--- config.mk ---
export PLATFORM = asap7
export DESIGN_NAME = mem_bus_arbiter
export DESIGN_NICKNAME = d
export VERILOG_FILES = /design/src/rtl/mem_bus_arbiter.sv
export SDC_FILE = /design/constraint.sdc
export NUM_CORES = 1
export LEC_CHECK = 0
export ABC_AREA = 1
export CAP_MARGIN = 20
export CORE_MARGIN = 1
export CORE_UTILIZATION = 31
export CORNER = WC
export DETAILED_ROUTE_END_ITERATION = 7
export DONT_BUFFER_PORTS = 1
export PLACE_DENSITY = 0.53
export SLEW_MARGIN = 20
export SYNTH_ARGS = -nofsm -noshare
export SYNTH_HDL_FRONTEND = slang
export SYNTH_SLANG_ARGS = --single-unit
export TNS_END_PERCENT = 10
--- constraint.sdc ---
# times in ps, capacitances in fF
create_clock -name clock -period 1557 [get_ports clock]
set_input_delay 311.4 -clock clock [delete_from_list [all_inputs] [get_ports clock]]
set_output_delay 311.4 -clock clock [all_outputs]
set_load 0.5 [all_outputs]
--- src/rtl/mem_bus_arbiter.sv ---
`ifndef NUM_MEM_TAGS
`define NUM_MEM_TAGS 15
`endif
// mem_bus_arbiter: shares the single memory port between dcache and icache,
// tracks which cache owns each outstanding load tag and steers returns to it.
module mem_bus_arbiter #(
  parameter int NUM_MEM_TAGS = `NUM_MEM_TAGS,
  parameter int MAX_D_STREAK = 4,
  localparam int TAG_W = $clog2(NUM_MEM_TAGS),
  localparam int CNT_W = $clog2(MAX_D_STREAK + 1)
) (
  input  logic             clock,
  input  logic             reset,
  input  logic [1:0]       d_command,
  input  logic [31:0]      d_addr,
  input  logic [63:0]      d_wdata,
  input  logic             rollback,
  input  logic [1:0]       i_command,
  input  logic [31:0]      i_addr,
  output logic [TAG_W-1:0] d_response,
  output logic [TAG_W-1:0] d_tag,
  output logic [63:0]      d_rdata,
  output logic [TAG_W-1:0] i_response,
  output logic [TAG_W-1:0] i_tag,
  output logic [63:0]      i_rdata,
  output logic [1:0]       proc2mem_command,
  output logic [31:0]      proc2mem_addr,
  output logic [63:0]      proc2mem_data,
  input  logic [TAG_W-1:0] mem2proc_response,
  input  logic [TAG_W-1:0] mem2proc_tag,
  input  logic [63:0]      mem2proc_data,
  output logic [TAG_W-1:0] d_outstanding,
  output logic [TAG_W-1:0] i_outstanding
);

  // Bus command encoding: 0 none, 1 load, 2 store.
  localparam logic [1:0] BUS_NONE = 2'd0;
  localparam logic [1:0] BUS_LOAD = 2'd1;
  localparam int         TBL_N    = 1 << TAG_W;

  logic             d_req, i_req, sel_i, sel_d;
  logic             accept, ret_hit, ret_owner;
  logic [TBL_N-1:0] valid_q, valid_d, owner_q, owner_d;
  logic [CNT_W-1:0] streak_q, streak_d;
  logic [TAG_W-1:0] d_out_q, d_out_d, i_out_q, i_out_d;

  assign d_req = d_command != BUS_NONE;
  assign i_req = i_command == BUS_LOAD;
  assign sel_i = i_req & (~d_req | (streak_q == CNT_W'(MAX_D_STREAK)));
  assign sel_d = d_req & ~sel_i;

  always_comb begin
    proc2mem_command = BUS_NONE;
    proc2mem_addr    = '0;
    proc2mem_data    = '0;
    if (sel_i) begin
      proc2mem_command = BUS_LOAD;
      proc2mem_addr    = i_addr;
    end else if (sel_d) begin
      proc2mem_command = d_command;
      proc2mem_addr    = d_addr;
      proc2mem_data    = d_wdata;
    end
  end

  assign d_response = sel_d ? mem2proc_response : '0;
  assign i_response = sel_i ? mem2proc_response : '0;

  assign accept    = (proc2mem_command == BUS_LOAD) && (mem2proc_response != '0);
  assign ret_hit   = (mem2proc_tag != '0) && valid_q[mem2proc_tag];
  assign ret_owner = owner_q[mem2proc_tag];

  // owner bit: 1 = icache, 0 = dcache
  assign d_tag   = (ret_hit && !ret_owner && !rollback) ? mem2proc_tag : '0;
  assign i_tag   = (ret_hit && ret_owner) ? mem2proc_tag : '0;
  assign d_rdata = mem2proc_data;
  assign i_rdata = mem2proc_data;

  // Accept is applied last so a tag re-issued in its return cycle stays live.
  always_comb begin
    valid_d = valid_q;
    owner_d = owner_q;
    if (rollback) valid_d = valid_q & owner_q;
    if (ret_hit) valid_d[mem2proc_tag] = 1'b0;
    if (accept) begin
      valid_d[mem2proc_response] = 1'b1;
      owner_d[mem2proc_response] = sel_i;
    end
    for (int t = 0; t < TBL_N; t++) begin
      if (t == 0 || t >= NUM_MEM_TAGS) begin
        valid_d[t] = 1'b0;
        owner_d[t] = 1'b0;
      end
    end
  end

  always_comb begin
    d_out_d = '0;
    i_out_d = '0;
    for (int t = 0; t < TBL_N; t++) begin
      if (valid_d[t] && owner_d[t])  i_out_d = i_out_d + TAG_W'(1);
      if (valid_d[t] && !owner_d[t]) d_out_d = d_out_d + TAG_W'(1);
    end
  end

  always_comb begin
    streak_d = streak_q;
    if (!i_req || (sel_i && mem2proc_response != '0)) begin
      streak_d = '0;
    end else if (sel_d && mem2proc_response != '0 &&
                 streak_q != CNT_W'(MAX_D_STREAK)) begin
      streak_d = streak_q + CNT_W'(1);
    end
  end

  always_ff @(posedge clock or negedge reset) begin
    if (!reset) begin
      valid_q  <= '0;
      owner_q  <= '0;
      streak_q <= '0;
      d_out_q  <= '0;
      i_out_q  <= '0;
    end else begin
      valid_q  <= valid_d;
      owner_q  <= owner_d;
      streak_q <= streak_d;
      d_out_q  <= d_out_d;
      i_out_q  <= i_out_d;
    end
  end

  assign d_outstanding = d_out_q;
  assign i_outstanding = i_out_q;

endmodule

* After elaboration in Yosys (flattened, before gate mapping)
Cells that the tools add are included.
Operators by class: add/sub/neg operators 27, $lt $le $gt $ge 4, equal/unequal tests 4, multiplexer cells 53, bitwise operators 9, reduce and logical (&&, ||, !) cells 60
Operator list (number):
- 64-bit 2-to-1 mux | 2
- 4-bit 2-to-1 mux | 30
- 4-bit by 1-bit adder with 4-bit output, second input constant | 26
- 32-bit 2-to-1 mux | 2
- 15-bit 2-to-1 mux | 4
- 1-bit logical AND | 38
- 15-bit bitwise AND | 2
- 1-bit zero test | 17
- 16-bit bitwise mux | 1
- 15-bit NOT | 1
- 15-bit bitwise OR | 1
- 4-bit by 5-bit < comparator with 1-bit output, second input constant | 2
- 1-bit binary-select mux with 4-bit select | 2
- 1-bit demux with 4-bit select | 2
- 4-bit by 1-bit >= comparator with 1-bit output, second input constant | 2
- 4-bit nonzero test | 2
- 1-bit 2-to-1 mux | 6
- 3-bit 2-to-1 mux | 2
- 2-bit by 1-bit == test with 1-bit output, second input constant | 2
- 2-bit 2-to-1 mux | 2
- 2-bit nonzero test | 2
- 3-bit by 1-bit adder with 3-bit output, second input constant | 1
- 3-bit == test, second input constant | 1
- 3-bit != test, second input constant | 1
- other kinds (4) | 6
Storage, ports and cells: register bits after elaboration 39, input bits 207, output and inout bits 250, logic and storage cells 162

* Depth between registers and ports, before layout
Gate-level depths: netlist of run 1.
depth in word-level cells 40, depth in mapped cells 33, depth with buffers taken out 32

* Least setup slack after synthesis of run 1
No wires, ideal clock.
kind input to register, start in d_command[0], end reg i_out_q[2] (netlist: i_outstanding[2]), arrival time 1652.0 ps, slack -130.4 ps, stages on the path 28, cells stage by stage INVx2 > NAND2x2 > INVx2 > OAI21x1 > OAI21x1 > AND2x2 > AO21x1 > BUFx2 > AND2x2 > FAx1 > FAx1 > INVx1 > AOI21x1 > OAI21x1 > AOI21x1 > OAI21x1 > NAND2x1 > FAx1 > AND3x1 > BUFx2 > INVx1 > AND3x1 > BUFx2 > FAx1 > NOR2x1 > NAND2x1 > INVx2 > NOR2x2
Between the ends: elaborated cells on any way between the ends 54, classes of those cells 13 x add/sub; 1 x eq/ne; 19 x mux; 5 x bitwise; 16 x reduce/logical
RTL lines:
- start, declared | line 14 | input logic [1:0] d_command,
- 2-bit nonzero test | line 47 | assign d_req = d_command != BUS_NONE;
- 1-bit NOT | line 49 | assign sel_i = i_req & (~d_req | (streak_q == CNT_W'(MAX_D_STREAK)));
- 1-bit bitwise OR | line 49
- 1-bit bitwise AND | line 49
- 1-bit NOT | line 50 | assign sel_d = d_req & ~sel_i;
- 1-bit bitwise AND | line 50
- 2-bit 2-to-1 mux | line 59 | end else if (sel_d) begin
- 2-bit 2-to-1 mux * | line 56 | if (sel_i) begin
- [... 3 more ...]
- named net valid_d[2] | line 43 | logic [TBL_N-1:0] valid_q, valid_d, owner_q, owner_d;
- [... 19 more ...]
- 4-bit 2-to-1 mux * | line 101 | if (valid_d[t] && owner_d[t]) i_out_d = i_out_d + TAG_W'(1);
- 4-bit by 1-bit adder with 4-bit output | line 101
- 4-bit 2-to-1 mux * | line 101
- 4-bit by 1-bit adder with 4-bit output | line 101
- 4-bit 2-to-1 mux * | line 101
- 4-bit by 1-bit adder with 4-bit output | line 101
- 4-bit 2-to-1 mux * | line 101
- named net i_out_d[2] | line 45 | logic [TAG_W-1:0] d_out_q, d_out_d, i_out_q, i_out_d;
- end signal, assigned | line 128 | i_out_q <= i_out_d;
- end, declared | line 45
The timed path passes the listed nets; every way through them passes the cells marked *. A chain may end at the register's enable or synchronous reset.

* Final worst setup path of run 1
start in d_command[0], end reg i_out_q[2] (netlist: i_outstanding[2])
Between the ends: longest elaborated chain between the ends 39, elaborated cells on any way between the ends 54, classes of those cells 13 x add/sub; 1 x eq/ne; 19 x mux; 5 x bitwise; 16 x reduce/logical
Ends and longest elaborated chain (line):
- 2-bit nonzero test | 47
- 1-bit NOT | 49
- 1-bit bitwise OR | 49
- 1-bit bitwise AND | 49
- 1-bit NOT | 50
- 1-bit bitwise AND | 50
- 2-bit 2-to-1 mux | 59
- 2-bit 2-to-1 mux | 56
- [... 24 more ...]
- 4-bit 2-to-1 mux | 101
- 4-bit by 1-bit adder with 4-bit output | 101
- 4-bit 2-to-1 mux | 101
- 4-bit by 1-bit adder with 4-bit output | 101
- 4-bit 2-to-1 mux | 101
- 4-bit by 1-bit adder with 4-bit output | 101
- 4-bit 2-to-1 mux * | 101
- named net i_out_d[2] | 45
Marks and branches as above.

==> results.md, run 1 <==
* Kind of critical path: in2reg
* Register-to-register setup slack at 235 ps
* Placed Cells at 792
* Vias in the first global route at 5555
* TritonCTS clock tree: built
* Final core utilization at 28.8%
* Starting Density at 31.5%
* Main combinational cell family by area after synthesis: simple AND/OR/NAND/NOR gates
* Area share of fa/ha/maj cells after synthesis at 2.86%
* Final Routed Wirelength at 2580 um
* Clock share of power at 25.7%
* Core footprint at about 260 um^2
* Req. time, crit path at 1613 ps
* Vias per inst at between 7 and 8
* Ant diodes at 0
* Hold WC Path Type: reg2reg
* Simple-gate share of the synthesized area at between 30% and 40%
* Die area at between 300 and 400 um^2
* FMAX at 0.711 GHz
* Final hold vios at 0
* Clock sink total at 39
* Worst setup slack after layout at 150 ps
* Pre-CTS worst setup slack at roughly 48 ps
* Yosys reg bits at 39
* Gate Count Post-Synth at 823
* Drt first pass iters at 3
* Clock buffer depth at 2
* Antenna viol nets, final at 0
* Post-synthesis xor/xnor area fraction at 2.51%
* Fin nets at 897
* Top Ports at 457
* Hold Startpoint: streak_q[2]
* DRC viols at 0
* Post-Syn Area at about 83 um^2
* Peak VDD IR at roughly 340 uV
* Congestion Overflow GR at 0
* Die X at 18.4 um
* Worst R2R Start: streak_q[0]
* Crit path max fanout at 5
* 1st-iter DRT viols at 129
* Slowest stage delay, CP at 121 ps
* Startpoint Class: input pin
* Critical path depth at 26
* RSZ-0062 raised after global routing: false
* DIE HEIGHT at around 18 um
* P_sw at 0.0249 mW
* Hold WS at roughly 110 ps
* Leak at 837 nW
* Cell family with the largest share of critical-path delay: adder cells
* Max_cap viols at 0
* Row cnt at 60
* Max-slew violations at 0
* # fillers at 1294
* Status: finished, final reports clean
* Clk pin slew, worst setup/hold paths at 38 ps
* Post-synthesis area per instance at between 0.1 and 0.15 um^2
* Setup violators final at 0
* Compound-gate portion of the synthesized area at 21.9%
* Worst path arrival time at 1463 ps
* Worst-margin pin slew at 246 ps
* Internal at 0.0351 mW
* Final period util at 90.4%
* Synth warn at 1
* TNS Setup at 0 ps
* Post-synthesis sequential area ratio at 17.8%
* Worst-Skew Late Latency at 85 ps
* Total CTS buffers at 5
* Routability cong. at around 0.6
* Gate power share at 42.8%
* FF-to-FF path depth at 25
* Root Driver: BUFx4
* Post-cts hold buffer count at 0
* CP startpoint: d_command[0]
* Fin cells at 800
* Crit-path slowest cell: FAx1
* Fin crit period at 1407 ps
* Seq pwr share at 31.6%
* Clk_skew at between 5 and 6 ps
* Postcts setup bufs at 0
* GRT Util Overall at 8.78%
* H-tree levels at 2
* PortBufs at 0
* Post-CTS sizing at 0
* Worst setup EP type: flop
* Area growth syn-to-layout at -8.59%
* Avg WL per Cell at about 3.2 um
* Worst path buffer plus inverter count at 6
* Count of cell types in the netlist at 37
* Switching Fraction at 40.9%
* Share of layout cells above drive strength 1 at 17.8%
* Crit path capture: i_outstanding[2]
* Slew Limit Headroom at 23.1%
* Cell area power density at 799 nW/um^2
* Largest net degree at the start of global routing at 81
* Via Count at 6142
* DPL Wire Length at 2240 um
* Global-route wire length before repair at ~3600 um
* R2r endpoint: i_outstanding[2]
## state kept, by name, indices dropped and copies added (netlist names)
signal         cells
i_outstanding      4
d_outstanding      4
valid_q           14
owner_q           14
streak_q           3
## routing by layer
layer  GRT usage, %  routed length [um]  vias up
M5             4.27                 236       56
M1                -                   -     2157
M4             9.51                 552      294
M6             1.04                  29        4
M3             14.3                 987      507
M2             15.5                 775     3124
M7                0                   0        -
## power by group through the flow
stage               sequential (mW)  combinational [mW]  clock, mW
floorplan                    0.0193              0.0293          0
global placement             0.0197              0.0261          0
detailed placement           0.0196              0.0261          0
CTS                          0.0192              0.0262     0.0160
global route                 0.0193              0.0275     0.0167
finish                       0.0192              0.0260     0.0156
## metrics by stage
step / power [mW] / instance area [um^2]
floorplan: 0.0486 / 85.4
global placement: 0.0458 / 75.1
detailed placement: 0.0457 / 75.1
CTS: 0.0614 / 76.0
global route: 0.0635 / 76.0
finish: 0.0608 / 76.0
## cell type report
type	instances	area [um^2]	share of cell area, %
clock inverters	2	0.175	0.230
multi-input cells	456	47.9	63.1
inverters	122	5.95	7.83
clock buffers	6	0.714	0.940
well taps	120	3.50	4.60
tie cells	39	1.71	2.24
repair buffers	16	1.25	1.65
flip-flops and latches	39	14.8	19.5
## cell usage after synthesis (all sizes together)
master	n	share of area, %
XNOR2	5	0.96
DFFASRHQN	39	18
AND5	1	0.14
AND2	43	4.5
AO221	6	1.1
AND4	1	0.12
TIEHI	1	0.053
OA21	12	1.5
XOR2	8	1.5
OAI22	1	0.18
MAJ	1	0.16
AO32	34	4.8
AOI21	38	5.3
FA	11	2.7
NAND2	61	6.9
OAI21	34	4.8
AO21	24	2.5
NAND3	7	1.5
AO22	1	0.16
BUF	205	18
AOI221	1	0.25
NOR2	59	6.3
OA211	1	0.14
INV	122	6.7
OA22	3	0.53
OR5	1	0.14
OR3	4	0.42
AOI22	4	0.70
NOR3	1	0.19
AND3	94	10
## how the worst min path moves through the flow
| stage | to | slack (ps) | depth (start not counted) |
|---|---|---|---|
| after floorplan | streak_q[2] | 102 | 1 |
| after global placement | streak_q[2] | 107 | 1 |
| after CTS | streak_q[2] | 108 | 1 |
| after global routing | streak_q[2] | 111 | 1 |
| after detailed placement | streak_q[2] | 109 | 1 |
| final | streak_q[2] | 109 | 1 |
## cells in the final DEF (no fill, tap or decap), types with 2 or more instances in the layout
master,instances
BUFx4,5
OAI21x1,34
AO32x1,34
AO221x1,6
OA21x2,12
FAx1,11
INVx1,108
OR3x1,4
BUFx2,14
INVx2,11
XOR2x2,8
OA22x2,3
NAND2x2,7
AND3x1,93
AOI22x1,4
AOI21x1,38
AND2x4,2
TIEHIx1,39
AO21x1,24
AND2x2,41
NAND2x1,54
INVx4,2
NOR2x1,58
XNOR2x2,5
DFFASRHQNx1,39
NAND3x1,6
## logic make-up (layout without fill, tap and decap cells)
logic type | count (synthesis) | count (layout)
buffers and inverters | 327 | 146
adder cells (fa/ha/maj) | 12 | 12
XOR/XNOR | 13 | 13
flip-flops | 39 | 39
other | 1 | 39
AO/OA/AOI/OAI | 159 | 159
AND/OR/NAND/NOR | 272 | 272
No activity file was read; power rests on OpenSTA's default activity.
==> inputs of run 2 (changes only) <==
--- a/config.mk
+++ b/config.mk
@@ -10,6 +10,7 @@
 export CORE_MARGIN = 1
 export CORE_UTILIZATION = 31
 export CORNER = WC
+export CTS_BUF_LIST = BUFx8_ASAP7_75t_R
 export DETAILED_ROUTE_END_ITERATION = 7
 export DONT_BUFFER_PORTS = 1
 export PLACE_DENSITY = 0.53
==> run 2 against run 1 <==
  * Power rose by 4.0%
  * Register-to-register slack barely moved
  * Non-clock buffer count did not move
  * Clock power rose by 15%
  * Die area did not move
  * Hold slack improved by 0.49 ps
==> results.md, run 2 (same netlist as run 1, synthesis figures left out) <==
* Status: finished, final reports clean (unchanged)
* Fin nets at 897 (unchanged)
* Via Count at 6119 (was 6142)
* Final instance area at 76.2 um^2 (was 76.0 um^2)
* H-tree levels at 2 (unchanged)
* Clock buffer depth at 2 (unchanged)
* Congestion Overflow GR at 0 (unchanged)
* GRT Util Overall at 8.76% (was 8.78%)
* Global-route wire length before repair at 3560 um (about the same)
* Routability cong. at 0.590 (unchanged)
* Max-slew violations at 0 (unchanged)
* Largest net degree at the start of global routing at 81 (unchanged)
* Cell area power density at 829 nW/um^2 (was 799 nW/um^2)
* Startpoint Class: input pin (unchanged)
* Hold WS at 109 ps (about the same)
* Worst setup EP type: flop (unchanged)
* Largest regs: owner_q: 14 flops, valid_q: 14 flops (unchanged)
* DRC viols at 0 (unchanged)
* Final period util at 91.6% (was 90.4%)
* Fin cells at 800 (unchanged)
* Final Routed Wirelength at 2580 um (about the same)
* Slowest stage delay, CP at 122 ps (was 121 ps)
* Clk_skew at 3.72 ps (was 5.38 ps)
* Clock sink total at 39 (unchanged)
* Share of layout cells above drive strength 1 at 17.8% (unchanged)
* Worst setup slack after layout at 132 ps (was 150 ps)
* Setup violators final at 0 (unchanged)
* Vias per inst at 7.65 (was 7.68)
* Max_cap viols at 0 (unchanged)
* Peak VDD IR at 452 uV (was 335 uV)
* PortBufs at 0 (unchanged)
* Final hold vios at 0 (unchanged)
* Fin crit period at 1425 ps (was 1407 ps)
* Crit path max fanout at 5 (unchanged)
* Row cnt at 60 (unchanged)
* Postcts setup bufs at 0 (unchanged)
* Crit-path slowest cell: FAx1 (unchanged)
* DP Area at 75.1 um^2 (unchanged)
* Avg WL per Cell at 3.22 um (was 3.23 um)
* DIE HEIGHT at 18.4 um (unchanged)
* Post-CTS sizing at 0 (unchanged)
* Kind of critical path: in2reg (unchanged)
* Starting Density at 31.5% (unchanged)
* Core footprint at 264 um^2 (unchanged)
* Die X at 18.4 um (unchanged)
* FMAX at 0.702 GHz (was 0.711 GHz)
* Hold WC Path Type: reg2reg (unchanged)
* Worst-margin pin slew at 249 ps (was 246 ps)
* Post-cts hold buffer count at 0 (unchanged)
* Ant diodes at 0 (unchanged)
* Top Ports at 457 (unchanged)
* Cell family with the largest share of critical-path delay: adder cells (unchanged)
* RSZ-0062 raised after global routing: false (unchanged)
* Pre-CTS worst setup slack at 47.7 ps (unchanged)
* Worst path arrival time at 1466 ps (was 1463 ps)
* Clk pin slew, worst setup/hold paths at 25 ps (was 38 ps)
* Total CTS buffers at 5 (unchanged)
* Leak at 842 nW (was 837 nW)
* Vias in the first global route at 5550 (was 5555)
* DPL Wire Length at 2240 um (unchanged)
* # fillers at 1296 (was 1294)
* Drt first pass iters at 4 (was 3)
* Area growth syn-to-layout at -8.33% (was -8.59%)
* Placed Cells at 792 (unchanged)
* TritonCTS clock tree: built (unchanged)
* 1st-iter DRT viols at 120 (was 129)
* Worst-Skew Late Latency at 70 ps (was 85 ps)
* Die area at 338 um^2 (unchanged)
* Most frequent cells in the layout: INVx1 (108), AND3x1 (93), NOR2x1 (58), NAND2x1 (54), AND2x2 (41) (unchanged)
* Worst path buffer plus inverter count at 6 (unchanged)
* Slew Limit Headroom at 22.3% (was 23.1%)
* Req. time, crit path at 1598 ps (was 1613 ps)
* Root Driver: BUFx8 (was BUFx4)
* Most common cell after layout, fill and taps aside: INVx1 (unchanged)
* Antenna viol nets, final at 0 (unchanged)
==> run 2: final timing paths <==
| path | start | end | slack [ps] | depth (start not counted) |
|---|---|---|---|---|
| max in group asynchronous | reset | owner_q[1] | 1328 | 0 |
| max reg2reg | streak_q[0] | i_outstanding[2] | 236 | 25 |
| max | d_command[0] | i_outstanding[2] | 132 | 26 |
| min in group asynchronous | reset | i_outstanding[3] | 207 | 0 |
| min | streak_q[2] | streak_q[2] | 109 | 1 |
| min reg2reg | streak_q[2] | streak_q[2] | 109 | 1 |
==> run 2: where the power goes <==
| part | switching [mW] | total (mW) | internal, mW |
|---|---|---|---|
| sequential | 0.00145 | 0.0193 | 0.0178 |
| clock | 0.00871 | 0.0179 | 0.00919 |
| combinational | 0.0150 | 0.0260 | 0.0102 |
| total | 0.0252 | 0.0632 | 0.0372 |
==> run 2: metal layers <==
layer	global-route usage [%]	vias to the layer above	routed length [um]
M6	1.04	4	29
M3	14.3	493	984
M1	-	2156	-
M2	15.5	3120	779
M4	9.51	290	548
M7	0	-	0
M5	4.16	56	234
==> run 2: layout make-up <==
class,count,area [um^2],area share [%]
multi-input combinational,456,47.9,62.9
sequential,39,14.8,19.4
inverter,122,5.95,7.80
tap,120,3.50,4.59
tie,39,1.71,2.24
timing repair buffer,16,1.25,1.64
clock buffer,5,0.875,1.15
clock inverter,3,0.233,0.306
==> run 2: metrics by stage <==
step	power (mW)	TNS, ps	utilization [%]
floorplan	0.0486	-228	-
global placement	0.0458	0	28.4
detailed placement	0.0457	0	28.4
CTS	0.0637	0	28.9
global route	0.0660	0	28.9
finish	0.0632	0	28.9
